`src/rtl/anti_theft_fsm.sv`:
```
// anti_theft_fsm
//   Car-alarm controller. It watches the ignition and door inputs and the
//   timer's expired pulse. It drives start_timer/timer_value/interval for the
//   downstream timer from a reprogrammable 4-entry delay table. It produces
//   the siren, status_led and EA_DISPLAY outputs.
//
//   clock          in   system clock
//   reset          in   synchronous, active-high reset
//   ignition       in   ignition switch level
//   door_driver    in   1 = driver door open
//   door_pass      in   1 = passenger door open
//   reprogram      in   1-cycle write strobe for the delay table
//   time_param_sel in   table index written on reprogram
//   time_value     in   value written on reprogram
//   expired        in   timer run finished (1-cycle pulse)
//   one_hz_enable  in   timer blink square wave
//   start_timer    out  1-cycle start pulse to the timer
//   timer_value    out  delay in seconds, held between starts
//   interval       out  table index of the current/last countdown
//   siren          out  siren enable
//   status_led     out  status indicator
//   EA_DISPLAY     out  current state code
module anti_theft_fsm #(
  parameter logic [3:0] T_ARM_DELAY       = 4'd6,
  parameter logic [3:0] T_DRIVER_DELAY    = 4'd8,
  parameter logic [3:0] T_PASSENGER_DELAY = 4'd15,
  parameter logic [3:0] T_ALARM_ON        = 4'd10
) (
  input  logic       clock,
  input  logic       reset,
  input  logic       ignition,
  input  logic       door_driver,
  input  logic       door_pass,
  input  logic       reprogram,
  input  logic [1:0] time_param_sel,
  input  logic [3:0] time_value,
  input  logic       expired,
  input  logic       one_hz_enable,
  output logic       start_timer,
  output logic [3:0] timer_value,
  output logic [1:0] interval,
  output logic       siren,
  output logic       status_led,
  output logic [2:0] EA_DISPLAY
);

  typedef enum logic [2:0] {
    ARMED          = 3'd0,
    TRIGGERED      = 3'd1,
    ALARM          = 3'd2,
    DIS_IGN_ON     = 3'd3,
    DIS_WAIT_OPEN  = 3'd4,
    DIS_WAIT_CLOSE = 3'd5,
    ARM_DELAY      = 3'd6
  } state_t;

  state_t     state, state_next;
  logic [3:0] delay_table [4];

  logic       owned, owned_next, owned_keep;
  logic       pending, pending_next;
  logic [1:0] pend_sel, pend_sel_next;
  logic       req;
  logic [1:0] req_sel, issue_sel;
  logic       doors_closed, valid_exp, counting;
  logic       start_next;
  logic [3:0] value_next;
  logic [1:0] interval_next;

  // Next-state and start-request decode
  always_comb begin
    state_next   = state;
    owned_keep   = 1'b1;
    req          = 1'b0;
    req_sel      = '0;
    doors_closed = !door_driver && !door_pass;
    // an expiry in the cycle a start goes out belongs to the previous run
    valid_exp    = expired && owned && !start_timer;

    case (state)
      ARMED: begin
        if (ignition) state_next = DIS_IGN_ON;
        else if (door_driver) begin
          state_next = TRIGGERED;
          req        = 1'b1;
          req_sel    = 2'd1;
        end else if (door_pass) begin
          state_next = TRIGGERED;
          req        = 1'b1;
          req_sel    = 2'd2;
        end
      end
      TRIGGERED: begin
        if (ignition) state_next = DIS_IGN_ON;
        else if (valid_exp) begin
          state_next = ALARM;
          if (doors_closed) begin
            req     = 1'b1;
            req_sel = 2'd3;
          end else begin
            // no run in flight: ALARM restarts it once the doors close
            owned_keep = 1'b0;
          end
        end
      end
      ALARM: begin
        if (ignition) state_next = DIS_IGN_ON;
        else if (!doors_closed) owned_keep = 1'b0;
        else if (!owned) begin
          req     = 1'b1;
          req_sel = 2'd3;
        end else if (valid_exp) state_next = ARMED;
      end
      DIS_IGN_ON: begin
        if (!ignition) state_next = DIS_WAIT_OPEN;
      end
      DIS_WAIT_OPEN: begin
        if (ignition) state_next = DIS_IGN_ON;
        else if (door_driver) state_next = DIS_WAIT_CLOSE;
      end
      DIS_WAIT_CLOSE: begin
        if (ignition) state_next = DIS_IGN_ON;
        else if (doors_closed) begin
          state_next = ARM_DELAY;
          req        = 1'b1;
          req_sel    = 2'd0;
        end
      end
      ARM_DELAY: begin
        if (ignition) state_next = DIS_IGN_ON;
        else if (!doors_closed) state_next = DIS_WAIT_CLOSE;
        else if (valid_exp) state_next = ARMED;
      end
      default: state_next = ARMED;
    endcase

    if (reprogram) begin
      state_next = ARMED;
      req        = 1'b0;
      owned_keep = 1'b0;
    end

    counting   = (state_next == TRIGGERED) || (state_next == ALARM) ||
                 (state_next == ARM_DELAY);
    owned_next = counting && (req || (owned && owned_keep));
  end

  // Start issue: a start colliding with expired is re-sent next cycle (the
  // timer drops it in DONE); otherwise starts never go out back to back, so a
  // request arriving while a start is on the wire waits one cycle.
  always_comb begin
    start_next    = 1'b0;
    value_next    = timer_value;
    interval_next = interval;
    pending_next  = 1'b0;
    pend_sel_next = pend_sel;
    issue_sel     = req ? req_sel : pend_sel;
    if (owned_next) begin
      if (start_timer) begin
        start_next   = expired;
        pending_next = req || pending;
        if (req) pend_sel_next = req_sel;
      end else if (req || pending) begin
        start_next    = 1'b1;
        value_next    = delay_table[issue_sel];
        interval_next = issue_sel;
      end
    end
  end

  always_ff @(posedge clock) begin
    if (reset) begin
      state          <= ARMED;
      delay_table[0] <= T_ARM_DELAY;
      delay_table[1] <= T_DRIVER_DELAY;
      delay_table[2] <= T_PASSENGER_DELAY;
      delay_table[3] <= T_ALARM_ON;
      owned          <= 1'b0;
      pending        <= 1'b0;
      pend_sel       <= '0;
      start_timer    <= 1'b0;
      timer_value    <= '0;
      interval       <= '0;
    end else begin
      if (reprogram) delay_table[time_param_sel] <= time_value;
      state       <= state_next;
      owned       <= owned_next;
      pending     <= pending_next;
      pend_sel    <= pend_sel_next;
      start_timer <= start_next;
      timer_value <= value_next;
      interval    <= interval_next;
    end
  end

  always_comb begin
    siren      = (state == ALARM);
    EA_DISPLAY = state;
    case (state)
      ARMED:            status_led = one_hz_enable;
      TRIGGERED, ALARM: status_led = 1'b1;
      default:          status_led = 1'b0;
    endcase
  end

endmodule

```
`config.mk`:
```
export PLATFORM = ihp-sg13g2
export DESIGN_NAME = anti_theft_fsm
export DESIGN_NICKNAME = d
export VERILOG_FILES = /design/src/rtl/anti_theft_fsm.sv
export SDC_FILE = /design/constraint.sdc
export NUM_CORES = 1
export LEC_CHECK = 0
export BUFFER_PORTS_ARGS = -buffer_cell sg13g2_buf_2
export CORE_MARGIN = 24
export CORE_UTILIZATION = 59
export CTS_CLUSTER_SIZE = 7
export DETAILED_ROUTE_END_ITERATION = 8
export GPL_ROUTABILITY_DRIVEN = 0
export PLACE_DENSITY = 0.92
export SLEW_MARGIN = 10
export SYNTH_ARGS = -nofsm -noshare
export SYNTH_HDL_FRONTEND = slang
export SYNTH_SLANG_ARGS = --single-unit
```
`constraint.sdc`:
```
create_clock -name clock -period 1.8 [get_ports clock]
set_input_delay 0.36 -clock clock [delete_from_list [all_inputs] [get_ports clock]]
set_output_delay 0.36 -clock clock [all_outputs]
set_load 0.05 [all_outputs]
```
==> metrics.txt <==
max-fanout violation count=0; Setup Skew=0.00396 ns; Setup Viol. Count Final=0; grt total ovfl=0; Tapcell Cnt=0; I/O pin cnt=26; minimum clock period=1.64 ns; CP Cell Sequence=nand3b_1 > and2_1 > nor4_2 > inv_1 > mux2_1 > buf_1 > o21ai_1 > a21oi_1; Initial Utilization=62.5%; CTS sink count=30; leakage component of the power=122 nW; router iterations before antenna repair=4; Worst Max-Slew Pin Slew=0.311 ns; slew margin rel.=87.6%; CP required=1.89 ns; placement-stage cell area=4160 um2; GR Util Metal4=0.0873%; postcts setup bufs=0; sw frac=19.3%; Seq cells post-synth=30; post-route cell area=4300 um2; Setup crit start kind=flip-flop; pwr/cell area=332 nW/um2; slowest stage delay, CP=0.24 ns; area of the die=16300 um2; Clock Power Share=23.7%; port bufs=25; Comb pwr share=12.8%; total track usage=6.57%; synth top area cells=dfrbpq_1 (39%), a21oi_1 (8.2%), mux2_1 (5.8%); Synth top cells by count=a21oi_1 (34), dfrbpq_1 (30), o21ai_1 (22), nand2_1 (16), inv_1 (15); Clock Latency Late Sink=0.22 ns; First DRT Iteration DRCs=120; Die Y-Extent=128 um; crit path DAT=1.73 ns; Max-Cap Viols=0; Worst path slowest cell=nand3b_1; crit end category=flip-flop; Max VDD drop=2.40 mV; worst hold path type=flip-flop to flip-flop; RSZ-0062 raised after global routing=no; setup TNS=0 ns; Post-DRT Antenna Nets=0; Metal2 usage in global routing=17.0%; Final Hold Fails=0; Yosys warning count=1; hold_buf cts=0; FP Rows=20; WL final=7.21 mm; busiest grt layer=Metal2; initial antenna violation count=0; Post-DP HPWL=5.91 mm; top cell type's share of synthesized area=39.2%; Crit Path Class=flip-flop to flip-flop; Num CTS Buffers=9; cts repair resizes=0; first-pass GRT wire length=11.8 mm; status=finished clean; sequential element share of the synthesized area=39.2%; CP delay by family, top=simple AND/OR/NAND/NOR gates; most common cell in the netlist=a21oi_1; top_reg_cell synth=dfrbpq_1; die width=128 um; WP buf/inv=2; vias per std cell=6.06; fmax=610 MHz; pins over their slew limit=0; Finished Layout Cells=330; WL/cell=21.8 um; Core Area=5990 um2; Synth Instances=255; sequential share of power=63.5%; Mean Syn Cell Area=14.7 um2; H-tree Lvls=3; post-synth cell types=33; CTS tree=done; synth-to-layout area growth=14.9%; DRC=0; Cells after DPL=319; nets=344; ant diodes=0; Mapped Area=3740 um2; Metal3 Track Usage GR=9.98%; crit path max fanout=7; vias in the first global route=1975; clk root buf=buf_4; internal power=0.00115 W; top cell type by total area after synthesis=dfrbpq_1; largest net degree at the start of global routing=9; DR vias=2001; CTS Buffer Depth=2; layout cell share with drive strength beyond 1=13.0%; Reg clk slew, reported paths=0.04 ns; reported net switching power=0.000276 W; final worst path period share=91.1%
==> through the flow <==
step | total power [W] | worst slack (ns) | hold WS, ns | util [%]
after floorplan | 0.00105 | 0.193 | 0.283 | -
after global placement | 0.00109 | 0.0824 | 0.293 | 69.5
after detailed placement | 0.00110 | 0.0303 | 0.300 | 69.5
after CTS | 0.00144 | 0.184 | 0.310 | 71.9
after global routing | 0.00149 | 0.0397 | 0.323 | 71.9
final | 0.00143 | 0.160 | 0.310 | 71.9
==> per-layer routing <==
layer | routed length [um] | part of all wire [%]
Metal5 | 2 | 0.028
Metal2 | 3820 | 53
Metal4 | 420 | 5.8
Metal3 | 2960 | 41
==> area by class of cell <==
type,instances,area (um2)
fill,318,1680
inverter,16,88.9
multi-input combinational,192,1970
clock inverter,2,10.9
sequential,30,1470
clock buffer,9,131
tie,30,218
timing repair buffer,51,419
==> state kept, by name, indices dropped and copies added (netlist names) <==
signal and count:
pend_sel 2, delay_table 16, owned 1, start_timer 1, pending 1, interval 2
EA_DISPLAY 3, timer_value 4
==> worst min-delay path, stage by stage, from the launching register on <==
cell,delay [ns]
dfrbpq_1,0.18
o21ai_1,0.04
a21oi_1,0.05
==> worst paths after layout <==
path | from | endpoint | slack [ns] | depth (start not counted)
min | timer_value[0]$_SDFFE_PP0P_ | timer_value[0]$_SDFFE_PP0P_ | 0.31 | 2
max reg2reg | start_timer$_SDFF_PP0_ | timer_value[1]$_SDFFE_PP0P_ | 0.16 | 8
max | start_timer$_SDFF_PP0_ | timer_value[1]$_SDFFE_PP0P_ | 0.16 | 8
min reg2reg | timer_value[0]$_SDFFE_PP0P_ | timer_value[0]$_SDFFE_PP0P_ | 0.31 | 2
==> power groups by stage <==
stage                     clock network (W)  logic (W)  registers (W)
final                              0.000339   0.000184       0.000908
after global routing               0.000381   0.000202       0.000909
after CTS                          0.000350   0.000180       0.000908
after detailed placement                  0   0.000179       0.000917
after global placement                    0   0.000175       0.000916
after floorplan                           0   0.000131       0.000923
==> cell usage in the layout, fill, tap and decap left out, types with 10 or more instances in the layout <==
master and instances:
a21oi_1 34, nand2_1 16, nand4_1 10, dfrbpq_1 30, mux2_1 12, tiehi 30
nor2_1 12, o21ai_1 22, or2_1 13, buf_1 24, inv_1 17, nand2b_1 10
buf_2 27
==> cells by family after synthesis <==
| kind of cell | count (synthesis) | synth area share (%) |
|---|---|---|
| xor+xnor | 2 | 0.775 |
| buf+inv | 32 | 8.04 |
| mux | 14 | 6.88 |
| compound gates | 66 | 17.0 |
| flops | 30 | 39.2 |
| other cells | 1 | 0.194 |
| simple gates | 110 | 27.9 |
No activity file was read; power rests on OpenSTA's default activity.
